## src/rtl/wimax_pkg.sv

```systemverilog
// Shared WiMAX PHY receive-side types and constants.
// Latency: n/a (types and constants only).
// Backpressure: n/a.
package wimax_pkg;

    localparam int NCBPS = 192;   // coded bits per interleaver block
    localparam int D     = 16;    // interleaver column count
    localparam int NCPC  = 2;     // coded bits per carrier (QPSK)

    typedef logic [8:0] bit_idx_t;

    typedef enum logic {FILL, WAIT}  deint_wr_state_t;
    typedef enum logic {IDLE, DRAIN} deint_rd_state_t;

endpackage

```

## src/rtl/deinterleaver_if.sv

```systemverilog
// Bit-stream bus between demapper, deinterleaver and FEC decoder.
// Latency: n/a (wires only).
// Backpressure: valid/ready on both the input (demod) and output (fec) sides.
// slave  : deinterleaver view (consumes data_in, produces data_out).
// master : environment view (drives data_in and ready_fec).
// data_out_index exists only when DEINTERLEAVER_INDEX_EN is defined.
interface deinterleaver_if;
    import wimax_pkg::*;

    logic     valid_demod;
    logic     data_in;
    logic     ready_deinterleaver;
    logic     valid_deinterleaver;
    logic     data_out;
    logic     ready_fec;
`ifdef DEINTERLEAVER_INDEX_EN
    bit_idx_t data_out_index;

    modport slave (
        input  valid_demod, data_in, ready_fec,
        output ready_deinterleaver, valid_deinterleaver, data_out, data_out_index
    );
    modport master (
        output valid_demod, data_in, ready_fec,
        input  ready_deinterleaver, valid_deinterleaver, data_out, data_out_index
    );
`else
    modport slave (
        input  valid_demod, data_in, ready_fec,
        output ready_deinterleaver, valid_deinterleaver, data_out
    );
    modport master (
        output valid_demod, data_in, ready_fec,
        input  ready_deinterleaver, valid_deinterleaver, data_out
    );
`endif

endinterface

```

## src/rtl/deinterleaver_addr.sv

```systemverilog
// Inverse WiMAX block-interleaver permutation: received position j -> original index k.
// Latency: purely combinational, 0 cycles.
// Backpressure: none.
// Ports: j_i (over-the-air bit position), k_o (original pre-interleave index).
module deinterleaver_addr
    import wimax_pkg::*;
#(
    parameter int P_NCBPS = NCBPS,
    parameter int P_NCPC  = NCPC,
    parameter int P_D     = D
) (
    input  bit_idx_t j_i,
    output bit_idx_t k_o
);

    // s = max(Ncpc/2, 1); QPSK gives s = 1, so the first stage reduces to m = j.
    localparam int          S    = (P_NCPC / 2 > 1) ? (P_NCPC / 2) : 1;
    localparam logic [13:0] S_W  = 14'(S);
    localparam logic [13:0] D_W  = 14'(P_D);
    localparam logic [13:0] N_W  = 14'(P_NCBPS);
    localparam logic [13:0] N1_W = 14'(P_NCBPS - 1);

    // 14-bit intermediates: d*m peaks just under d*Ncbps, which fits without wrap.
    logic [13:0] j_w;
    logic [13:0] m_w;
    logic [13:0] dm_w;
    logic [13:0] k_w;

    always_comb begin
        j_w  = {5'd0, j_i};
        m_w  = S_W * (j_w / S_W) + ((j_w + (D_W * j_w) / N_W) % S_W);
        dm_w = D_W * m_w;
        k_w  = dm_w - N1_W * (dm_w / N_W);
    end

    assign k_o = bit_idx_t'(k_w);

endmodule

```

## src/rtl/deinterleaver.sv

```systemverilog
// WiMAX receive deinterleaver: ping-pong bank written in permuted order, drained in original order.
// Latency: last input bit accepted at edge T -> k=0 bit valid in cycle T+1; 1 bit/cycle sustained.
// Backpressure: ready_deinterleaver drops while a full write bank waits for the read bank to drain.
// Ports: clk, resetN (async active-low), bus (deinterleaver_if.slave).
// Option DEINTERLEAVER_INDEX_EN adds the registered data_out_index output.
module deinterleaver
    import wimax_pkg::*;
#(
    parameter int P_NCBPS = NCBPS,
    parameter int P_NCPC  = NCPC,
    parameter int P_D     = D
) (
    input  logic          clk,
    input  logic          resetN,
    deinterleaver_if.slave bus
);

    localparam int       AW   = $clog2(P_NCBPS);
    localparam bit_idx_t LAST = bit_idx_t'(P_NCBPS - 1);
    localparam bit_idx_t ONE  = bit_idx_t'(1);

    deint_wr_state_t wr_state_q, wr_state_d;
    deint_rd_state_t rd_state_q, rd_state_d;
    bit_idx_t        j_q, j_d;
    bit_idx_t        r_q, r_d;
    logic            wsel_q, wsel_d;
    bit_idx_t        k;

    logic [1:0][P_NCBPS-1:0] bank_q, bank_d;

    logic rdy;
    logic acc;
    logic out_xfer;
    logic wr_last;
    logic rd_last;
    logic swap;

    deinterleaver_addr #(
        .P_NCBPS (P_NCBPS),
        .P_NCPC  (P_NCPC),
        .P_D     (P_D)
    ) u_addr (
        .j_i (j_q),
        .k_o (k)
    );

    always_comb begin
        // Qualify with resetN so ready reads 0 while reset is held.
        rdy      = (wr_state_q == FILL) && resetN;
        acc      = rdy && bus.valid_demod;
        out_xfer = (rd_state_q == DRAIN) && bus.ready_fec;
        wr_last  = acc && (j_q == LAST);
        rd_last  = out_xfer && (r_q == LAST);
        // Swap when a full write bank meets an empty (or just-emptied) read bank.
        swap     = ((wr_state_q == FILL) && wr_last && ((rd_state_q == IDLE) || rd_last)) ||
                   ((wr_state_q == WAIT) && rd_last);

        wr_state_d = wr_state_q;
        rd_state_d = rd_state_q;
        wsel_d     = wsel_q;
        j_d        = j_q;
        r_d        = r_q;

        if (acc) begin
            j_d = wr_last ? '0 : j_q + ONE;
        end
        if (out_xfer) begin
            r_d = rd_last ? '0 : r_q + ONE;
        end

        if (wr_last && !swap) begin
            wr_state_d = WAIT;
        end

        if (swap) begin
            wr_state_d = FILL;
            rd_state_d = DRAIN;
            wsel_d     = ~wsel_q;
            j_d        = '0;
            r_d        = '0;
        end else if (rd_last) begin
            rd_state_d = IDLE;
        end
    end

    always_comb begin
        bank_d = bank_q;
        if (acc) begin
            bank_d[wsel_q][AW'(k)] = bus.data_in;
        end
    end

    always_ff @(posedge clk or negedge resetN) begin
        if (!resetN) begin
            wr_state_q <= FILL;
            rd_state_q <= IDLE;
            wsel_q     <= 1'b0;
            j_q        <= '0;
            r_q        <= '0;
        end else begin
            wr_state_q <= wr_state_d;
            rd_state_q <= rd_state_d;
            wsel_q     <= wsel_d;
            j_q        <= j_d;
            r_q        <= r_d;
        end
    end

    // Storage carries no reset; a reset simply abandons whatever the banks hold.
    always_ff @(posedge clk) begin
        bank_q <= bank_d;
    end

    assign bus.ready_deinterleaver = rdy;
    assign bus.valid_deinterleaver = (rd_state_q == DRAIN);
    assign bus.data_out            = (rd_state_q == DRAIN) ? bank_q[~wsel_q][AW'(r_q)] : 1'b0;

`ifdef DEINTERLEAVER_INDEX_EN
    bit_idx_t idx_q, idx_d;

    // Tracks r while draining and holds the last index once the read side goes idle.
    always_comb begin
        idx_d = idx_q;
        if (rd_state_d == DRAIN) begin
            idx_d = r_d;
        end
    end

    always_ff @(posedge clk or negedge resetN) begin
        if (!resetN) begin
            idx_q <= '0;
        end else begin
            idx_q <= idx_d;
        end
    end

    assign bus.data_out_index = idx_q;
`endif

endmodule

```

## src/flat_wrapper.sv

```systemverilog
// flat-port wrapper written by rule: the top's interface ports become plain ports
module deinterleaver_flat import wimax_pkg::*;
#(
    parameter int P_NCBPS = NCBPS,
    parameter int P_NCPC  = NCPC,
    parameter int P_D     = D
)
  (clk, resetN, bus_valid_demod, bus_data_in, bus_ready_fec, bus_ready_deinterleaver, bus_valid_deinterleaver, bus_data_out);
  deinterleaver_if bus_i ();
  input  logic clk;
  input  logic resetN;
  input wire logic [$bits(bus_i.valid_demod)-1:0] bus_valid_demod;
  input wire logic [$bits(bus_i.data_in)-1:0] bus_data_in;
  input wire logic [$bits(bus_i.ready_fec)-1:0] bus_ready_fec;
  output wire logic [$bits(bus_i.ready_deinterleaver)-1:0] bus_ready_deinterleaver;
  output wire logic [$bits(bus_i.valid_deinterleaver)-1:0] bus_valid_deinterleaver;
  output wire logic [$bits(bus_i.data_out)-1:0] bus_data_out;
  assign bus_i.valid_demod = bus_valid_demod;
  assign bus_i.data_in = bus_data_in;
  assign bus_i.ready_fec = bus_ready_fec;
  assign bus_ready_deinterleaver = bus_i.ready_deinterleaver;
  assign bus_valid_deinterleaver = bus_i.valid_deinterleaver;
  assign bus_data_out = bus_i.data_out;
  deinterleaver #(.P_NCBPS(P_NCBPS), .P_NCPC(P_NCPC), .P_D(P_D)) u_core (.clk(clk), .resetN(resetN), .bus(bus_i));
endmodule
```

## config.mk

```make
export PLATFORM = asap7
export DESIGN_NAME = deinterleaver_flat
export DESIGN_NICKNAME = d
export VERILOG_FILES = /design/src/rtl/wimax_pkg.sv /design/src/rtl/deinterleaver_if.sv /design/src/rtl/deinterleaver_addr.sv /design/src/rtl/deinterleaver.sv /design/src/flat_wrapper.sv
export SDC_FILE = /design/constraint.sdc
export NUM_CORES = 1
export LEC_CHECK = 0
export BUFFER_PORTS_ARGS = -buffer_cell BUFx3_ASAP7_75t_R
export CORE_MARGIN = 1
export CORE_UTILIZATION = 41
export CORNER = TC
export CTS_BUF_LIST = BUFx4_ASAP7_75t_R
export DETAILED_ROUTE_END_ITERATION = 12
export MAX_ROUTING_LAYER = M5
export PLACE_DENSITY_LB_ADDON = 0.25
export RECOVER_POWER = 25
export SLEW_MARGIN = 30
export SYNTH_ARGS = -nofsm -noshare
export SYNTH_HDL_FRONTEND = slang
export SYNTH_HIERARCHICAL = 1
export SYNTH_MINIMUM_KEEP_SIZE = 0
export SYNTH_SLANG_ARGS = --single-unit
export TNS_END_PERCENT = 30
```

## constraint.sdc

```tcl
# times in ps, capacitances in fF
create_clock -name clk -period 2080 [get_ports clk]
set_input_delay 104 -clock clk [delete_from_list [all_inputs] [get_ports clk]]
set_output_delay 104 -clock clk [all_outputs]
set_load 1 [all_outputs]
```

* Word-level counts from Yosys, hierarchy flattened
Cells that the tools add are included.
W data, S select, Z words.
** Storage, ports and cells
- Bits in registers :: 405
- Logic and storage cells :: 61
- Input bits :: 5
** Cells by class
- $lt $le $gt $ge :: 6
- Reduce and logical (&&, ||, !) cells :: 18
- Multiplexer cells :: 20
- $mul :: 1
- Bitwise gates (word level) :: 3
- Add/sub/neg operators :: 3
- Divide/modulo/power cells :: 1
- Equality and inequality tests :: 2
** Operators with widths (count)
- $mux W192 :: 3
- $bwmux W384 :: 1
- $demux W192 S1 :: 1
- $mux W9 :: 6
- $add A9 B1 Y9 const B :: 2
- $eq A9 B8 Y1 const B :: 2
- $lt A8 B9 Y1 const B :: 2
- $div A13 B8 Y14 const B :: 1
- $mul A8 B14 Y8 const A :: 1
- $logic_and A1 B1 Y1 :: 11
- $bmux W1 S8 :: 1
- $demux W1 S8 :: 1
- $ge A8 B1 Y1 const B :: 1
- $reduce_bool A2 Y1 :: 4
- $sub A8 B8 Y8 :: 1
- $mux W1 :: 7
- $lt A1 B2 Y1 const B :: 2
- $not A1 Y1 :: 3
- $logic_or A1 B1 Y1 :: 2
- $ge A1 B1 Y1 const B :: 1
- $logic_not A1 Y1 :: 1

* Depth between registers and ports, before layout
Gate-level depths: netlist of the first run.
- Depth in word-level cells :: 11
- Mapped depth :: 33
- Gate-level depth less buffers :: 30

* By module
The synthesis of the first run kept the hierarchy.
** By module, submodules not included
- deinterleaver :: sequential area each 119.935 um^2, area an instance 324.813 um^2, instances 1, cells each 2691
- deinterleaver_addr :: sequential area each 0.000 um^2, area an instance 14.478 um^2, instances 1, cells each 130

* Worst setup path after synthesis of the first run
Ideal clock, no wire load.
- Path kind :: register to register
- Start point :: reg u_core.j_q[7]
- End point :: reg u_core/bank_q[369] (netlist name)
- Setup slack :: 1011.7 ps
- Arrival time :: 1048.5 ps
- Buffers on the path :: 2
- Library setup time :: 19.7 ps
- Stages on the path, launching flop included :: 32
- Required time :: 2060.3 ps
- Clock period less this slack :: 1068.3 ps
- Cells stage by stage :: DFFASRHQNx1 INVx1 INVx1 OA211x2 AO21x1 AO32x1 AO21x1 BUFx3 INVx1 FAx1 XOR2x2 NAND2x1 FAx1 OA211x2 AOI211x1 FAx1 INVx1 FAx1 XOR2x2 XNOR2x1 XNOR2x2 XNOR2x2 XNOR2x2 XNOR2x1 XNOR2x2 INVx1 OR4x1 INVx1 AND3x1 BUFx2 AND3x1 AO21x1
** On the way
- Word-level cells in the longest chain between the ends :: 10
- Elaborated cells on any way between the ends :: 11
- Those cells by class :: add/sub (1); mul (1); div (1); order compare (2); mux (5); reduce/logical (1)
** RTL lines
- from (decl) :: RTL line deinterleaver.sv:24 : bit_idx_t j_q, j_d;
- from (signal assigned) :: RTL line deinterleaver.sv:104 : j_q <= j_d;
- $div A13 B8 Y14 (*) :: RTL line deinterleaver_addr.sv:33 : k_w = dm_w - N1_W * (dm_w / N_W);
- $mul A8 B14 Y8 (*) :: RTL line deinterleaver_addr.sv:33
- $sub A8 B8 Y8 (*) :: RTL line deinterleaver_addr.sv:33
- net u_core.k[2] :: RTL line deinterleaver.sv:27 : bit_idx_t k;
- $lt A8 B9 Y1 (not written as such) or $ge A8 B1 Y1 (tied branches) :: RTL line deinterleaver.sv:89 : bank_d[wsel_q][AW'(k)] = bus.data_in;
- $logic_and A1 B1 Y1 (not written as such) :: RTL line deinterleaver.sv:89
- $mux W1 (not written as such) :: RTL line deinterleaver.sv:89
- $demux W1 S8 (*) :: RTL line deinterleaver.sv:89
- $mux W192 (not written as such) (*) :: RTL line deinterleaver.sv:89
- $demux W192 S1 (*) :: RTL line deinterleaver.sv:89
- $bwmux W384 (*) :: RTL line deinterleaver.sv:89
- to (signal assigned) :: RTL line deinterleaver.sv:111 : bank_q <= bank_d;
- to (decl) :: RTL line deinterleaver.sv:29 : logic [1:0][P_NCBPS-1:0] bank_q, bank_d;
The timed path passes the listed nets; every way through them passes the cells marked *.
A chain may end at the register's enable or synchronous reset.

* Worst setup path in the final report of the first run
- Start point :: reg u_core.j_q[7]
- End point :: reg u_core/bank_q[320] (netlist name)
The elaborated chain is that of the path after synthesis.

==> flow_summary.json, run 1 <==
{
  "crit_fanout": 14,
  "wl_m2_um": 3030,
  "via_per_inst": 7.94,
  "die_h_um": 30.8,
  "crit_path_frequent_cell": "INVx1",
  "grt_max_degree": 166,
  "fin_crit_ps": 1265,
  "ioPinCount": 8,
  "die_w_um": 30.8,
  "antenna_cells": 0,
  "cp_slowest_cell": "FAx1",
  "peakVddDrop_mv": 0.331,
  "route.m3.wl_um": 3840,
  "via_count": 23936,
  "relSlewSlack": 0.0797,
  "synth_area_um2": 339,
  "start_util": 0.413,
  "drive_above_1_share": 0.269,
  "rows": 106,
  "r2r_start": "u_core/j_q[7]$_DFFE_PN0P_",
  "nNetsFinal": 2712,
  "final_cell_mix": "AND3x1 (420), DFFHQNx1 (384), NAND2x1 (344)",
  "cts_setup_buffers": 0,
  "gr-usage-all-layers": 0.125,
  "core_um2": 822,
  "worst_path_largest_cell_delay_ps": 133,
  "critPathLaunch": "u_core/j_q[7]$_DFFE_PN0P_",
  "hold_path.class": "in -> async",
  "clock_sink_count": 405,
  "postRouteAntennaNets": 0,
  "final_common_cell": "AND3x1",
  "cp-end-kind": "register",
  "grt_pass1_vias": 21521,
  "clock-skew-final_ps": 7.47,
  "rsz0062_at_grt": "no",
  "wl_m4_um": 590,
  "grt_remaining_overflow": 0,
  "cts_tree": "done",
  "cp-start-kind": "register",
  "hpwl_um": 4280,
  "cap_violations": 0,
  "gp_congestion": 0.601,
  "hold_viol": 0,
  "area_growth_pct": 2.19,
  "cp.required_ps": 2173,
  "cts_buffers": 76,
  "worstSkewPairLatency_ps": 105,
  "p_per_area_nw_per_um2": 1230,
  "clkSlewWorstSetupHoldPaths_ps": 17,
  "synth_warnings": 34,
  "cts_buffer_depth": 3,
  "drc": 0,
  "setup_viol_count_final": 0,
  "first_pass_iters": 4,
  "wl_um": 7610,
  "wl_per_cell_um": 2.52,
  "path_class": "reg -> reg",
  "cts_root_buffer": "BUFx4",
  "worstPathArrival_ps": 1357,
  "total_power_uw": 425,
  "grt_pass1_wl_um": 11500,
  "cts_resized": 0,
  "p_leak_uw": 0.363,
  "tightest_slew_ps": 295,
  "fin_crit_sh": 0.608,
  "max_freq_mhz": 791,
  "tns_ps": 0,
  "postSynthCellCount": 2820,
  "drv_slew": 0,
  "syn_avg_cell_area_um2": 0.120,
  "critPathTopFamily": "buffers and inverters",
  "io_buffers": 7,
  "first_iter_violations": 512,
  "dieArea_um2": 946,
  "critPathBufInv": 8,
  "outcome": "finished, final reports clean",
  "htreeDepth": 3
}
==> repair_timing <==
action | 4_1_cts | 5_1_grt
endpoints found under the hold margin | 21 | 0
hold buffers | 1 | 0
endpoints found under the setup margin | 0 | 0
==> per-stage QoR <==
stage	util	instance area, um2	hold slack, ps	instances	setup slack [ps]
floorplan	-	340	63.3	2839	1012
global placement	0.401	330	64.5	2862	823
detailed placement	0.403	331	64.4	2873	821
CTS	0.419	344	11.1	3004	819
global route	0.422	347	21.1	3014	764
finish	0.422	347	31.0	3014	815
==> layer usage <==
layer  vias up  track usage  part of all wire
M1        9205            -                 -
M2       13509        0.226              0.40
M3        1090        0.204              0.50
M4         132       0.0181             0.078
M5           0       0.0153             0.019
M6           0            -                 0
M7           -            -                 0
==> area by class of cell <==
class	count	area [um2]
fill	4072	476
multi-input combinational	1903	187
tie	21	0.919
inverter	221	9.74
timing repair buffer	68	8.43
tap	266	7.76
clock buffer	124	12.7
clock inverter	6	0.365
sequential	405	120
==> worst paths after layout <==
kind                                           endpoint  slack (ps)  depth (start not counted)
min reg2reg                u_core/bank_q[257]$_DFFE_PP_          65                          2
max in group asynchronous     u_core/r_q[3]$_DFFE_PN0P_        2017                          2
min in group clk              u_core/r_q[0]$_DFFE_PN0P_          44                          3
min                           u_core/j_q[5]$_DFFE_PN0P_          31                          2
max reg2reg                u_core/bank_q[320]$_DFFE_PP_         815                         31
max                        u_core/bank_q[320]$_DFFE_PP_         815                         31
==> power by group <==
group	internal (uW)	switching, uW	leakage [uW]
combinational	1.14	4.34	0.262
clock	106	86.8	0.0151
sequential	226	0	0.0861
total	333	91.1	0.363
==> sequential cells by signal, indices dropped and copies added (netlist names) <==
signal / count
u_core/bus.valid_deinterleaver: 1
u_core/bank_q: 384
u_core/wsel_q: 1
u_core/wr_state_q: 1
u_core/r_q: 9
u_core/j_q: 9
(Power assumes the default switching activity.)
==> run 2, diff against run 1 <==
--- a/config.mk
+++ b/config.mk
@@ -5,6 +5,7 @@
 export SDC_FILE = /design/constraint.sdc
 export NUM_CORES = 1
 export LEC_CHECK = 0
+export ABC_AREA = 1
 export BUFFER_PORTS_ARGS = -buffer_cell BUFx3_ASAP7_75t_R
 export CORE_MARGIN = 1
 export CORE_UTILIZATION = 41
==> constraint.sdc (replaced) <==
# times in ps, capacitances in fF
create_clock -name clk -period 1070 [get_ports clk]
set_input_delay 53.5 -clock clk [delete_from_list [all_inputs] [get_ports clk]]
set_output_delay 53.5 -clock clk [all_outputs]
set_load 1 [all_outputs]
==> run 2 against run 1 <==
First-iteration DRC count is 7.4% lower. Clock skew decreased by 0.15 ps. Final cell count up 0.53%. Global-route usage up 0.77 points. Register-to-register slack got worse by 780 ps. Synthesized cell count fell by 1.6%. Via count rose by 1.1%. Fmax increased by 23%. Hold slack got worse by 21 ps. Critical endpoint is now u_core/bank_q[157]$_DFFE_PP_.
==> flow_summary.json, run 2 <==
{
  "start_util": 0.415,
  "cap_violations": 0,
  "outcome": "finished, final reports clean",
  "r2r_start": "u_core/j_q[8]$_DFFE_PN0P_",
  "drc": 0,
  "die_w_um": 30.6,
  "ioPinCount": 8,
  "gp_congestion": 0.601,
  "crit_fanout": 32,
  "fin_crit_ps": 1031,
  "final_cell_mix": "AO21x1 (532), NOR2x1 (467), AND3x1 (419)",
  "grt_pass1_vias": 22395,
  "clock_sink_count": 405,
  "rsz0062_at_grt": "no",
  "htreeDepth": 3,
  "first_pass_iters": 4,
  "fin_crit_sh": 0.964,
  "worst-r2r-cell-count": 35,
  "rrSetupSlack_ps": 39,
  "synth_warnings": 34,
  "cp-end-kind": "register",
  "critPathLaunch": "u_core/j_q[8]$_DFFE_PN0P_",
  "whs_path_depth": 2,
  "worstSkewPairLatency_ps": 104,
  "worst_path_largest_cell_delay_ps": 73,
  "hold_viol": 0,
  "postSynthCellCount": 2775,
  "grt_remaining_overflow": 0,
  "regMostFlops": "u_core/bank_q",
  "cp_slowest_cell": "DFFASRHQNx1",
  "top_regs": "u_core/bank_q (384), u_core/j_q (9), u_core/r_q (9)",
  "core_um2": 810,
  "area_growth_pct": 4.60,
  "io_buffers": 7,
  "largest_reg_flops": 384,
  "via_count": 24195,
  "antenna_cells": 0,
  "cp-start-kind": "register",
  "tightest_slew_ps": 287,
  "setup_viol_count_final": 0,
  "relSlewSlack": 0.103,
  "clkSlewWorstSetupHoldPaths_ps": 19,
  "wl_um": 7970,
  "synth_area_um2": 336,
  "grt_max_degree": 219,
  "holdPathEnd": "u_core/bank_q[304]$_DFFE_PP_",
  "cts_root_buffer": "BUFx4",
  "wl_per_cell_um": 2.63,
  "dieArea_um2": 939,
  "worstPathArrival_ps": 1126,
  "max_freq_mhz": 970,
  "fillerInstances": 4048,
  "clock-skew-final_ps": 7.33,
  "r2r_end": "u_core/bank_q[157]$_DFFE_PP_",
  "rows": 105,
  "cts_tree": "done",
  "hold_path.class": "in -> reg",
  "grt_pass1_wl_um": 12200,
  "gr-usage-all-layers": 0.132,
  "syn_avg_cell_area_um2": 0.121,
  "drv_slew": 0,
  "path_class": "reg -> reg",
  "nNetsFinal": 2734,
  "crit_path_frequent_cell": "XOR2x2",
  "hpwl_um": 4450,
  "cts_buffer_depth": 3,
  "tns_ps": 0,
  "final_common_cell": "AO21x1",
  "via_per_inst": 7.99,
  "postRouteAntennaNets": 0,
  "drive_above_1_share": 0.140,
  "cts_buffers": 75,
  "first_iter_violations": 474,
  "cp.required_ps": 1165,
  "hp-start": "bus_data_in",
  "die_h_um": 30.6
}
[run 2: how the worst max path moves through the flow]
stage                                         to  slack (ps)  cells past startpoint
CTS                 u_core/bank_q[189]$_DFFE_PP_         0.6                     35
detailed placement  u_core/bank_q[187]$_DFFE_PP_           3                     34
finish              u_core/bank_q[157]$_DFFE_PP_          39                     35
global route        u_core/bank_q[334]$_DFFE_PP_           1                     36
floorplan           u_core/bank_q[330]$_DFFE_PP_          24                     34
global placement    u_core/bank_q[191]$_DFFE_PP_          13                     34
[run 2: stage by stage]
step           utilization  hold WS, ps  setup WS, ps  cells  cell area, um2
2_1_floorplan            -         32.3          23.6   2794             337
3_3_place_gp         0.411         62.3          13.2   2873             333
3_5_place_dp         0.414         62.3          2.99   2886             335
4_1_cts              0.430         2.61         0.607   3019             348
5_1_grt              0.434        0.818          1.44   3030             352
6_report             0.434         10.2          38.8   3030             352
[run 2: repair_timing]
item                                   CTS  global route
setup buffers                            0             2
resized for setup                        1             7
pin swaps                                0             1
setup endpoints to repair               78           368
endpoints found under the hold margin   24             1
hold buffers                             7             1
[run 2: worst max-delay path: cells and delay by family, from the launching register on]
family	cells	cell delay [ps]
AO/OA/AOI/OAI	5	94
XOR/XNOR	8	284
adder cells (fa/ha/maj)	4	149
buffers and inverters	8	182
flip-flops	1	73
AND/OR/NAND/NOR	10	227
[run 2: area by class of cell]
class | count | area (um2) | share of cell area
multi-input combinational | 2031 | 194 | 0.552
tap | 263 | 7.67 | 0.0218
clock buffer | 119 | 12.1 | 0.0345
inverter | 109 | 4.97 | 0.0141
clock inverter | 7 | 0.408 | 0.00116
timing repair buffer | 75 | 11.6 | 0.0329
sequential | 405 | 120 | 0.341
tie | 21 | 0.919 | 0.00261
[run 2: per-layer routing]
layer / wire (um) / track usage / vias up
M1: - / - / 9195
M2: 3190 / 0.242 / 13593
M3: 3970 / 0.214 / 1286
M4: 662 / 0.0178 / 121
M5: 141 / 0.0181 / 0
M6: 0 / - / 0
M7: 0 / - / -
Power of run 2 is not shown: default switching activity piles up to over one toggle a cycle in this logic, so the estimate is an artifact.
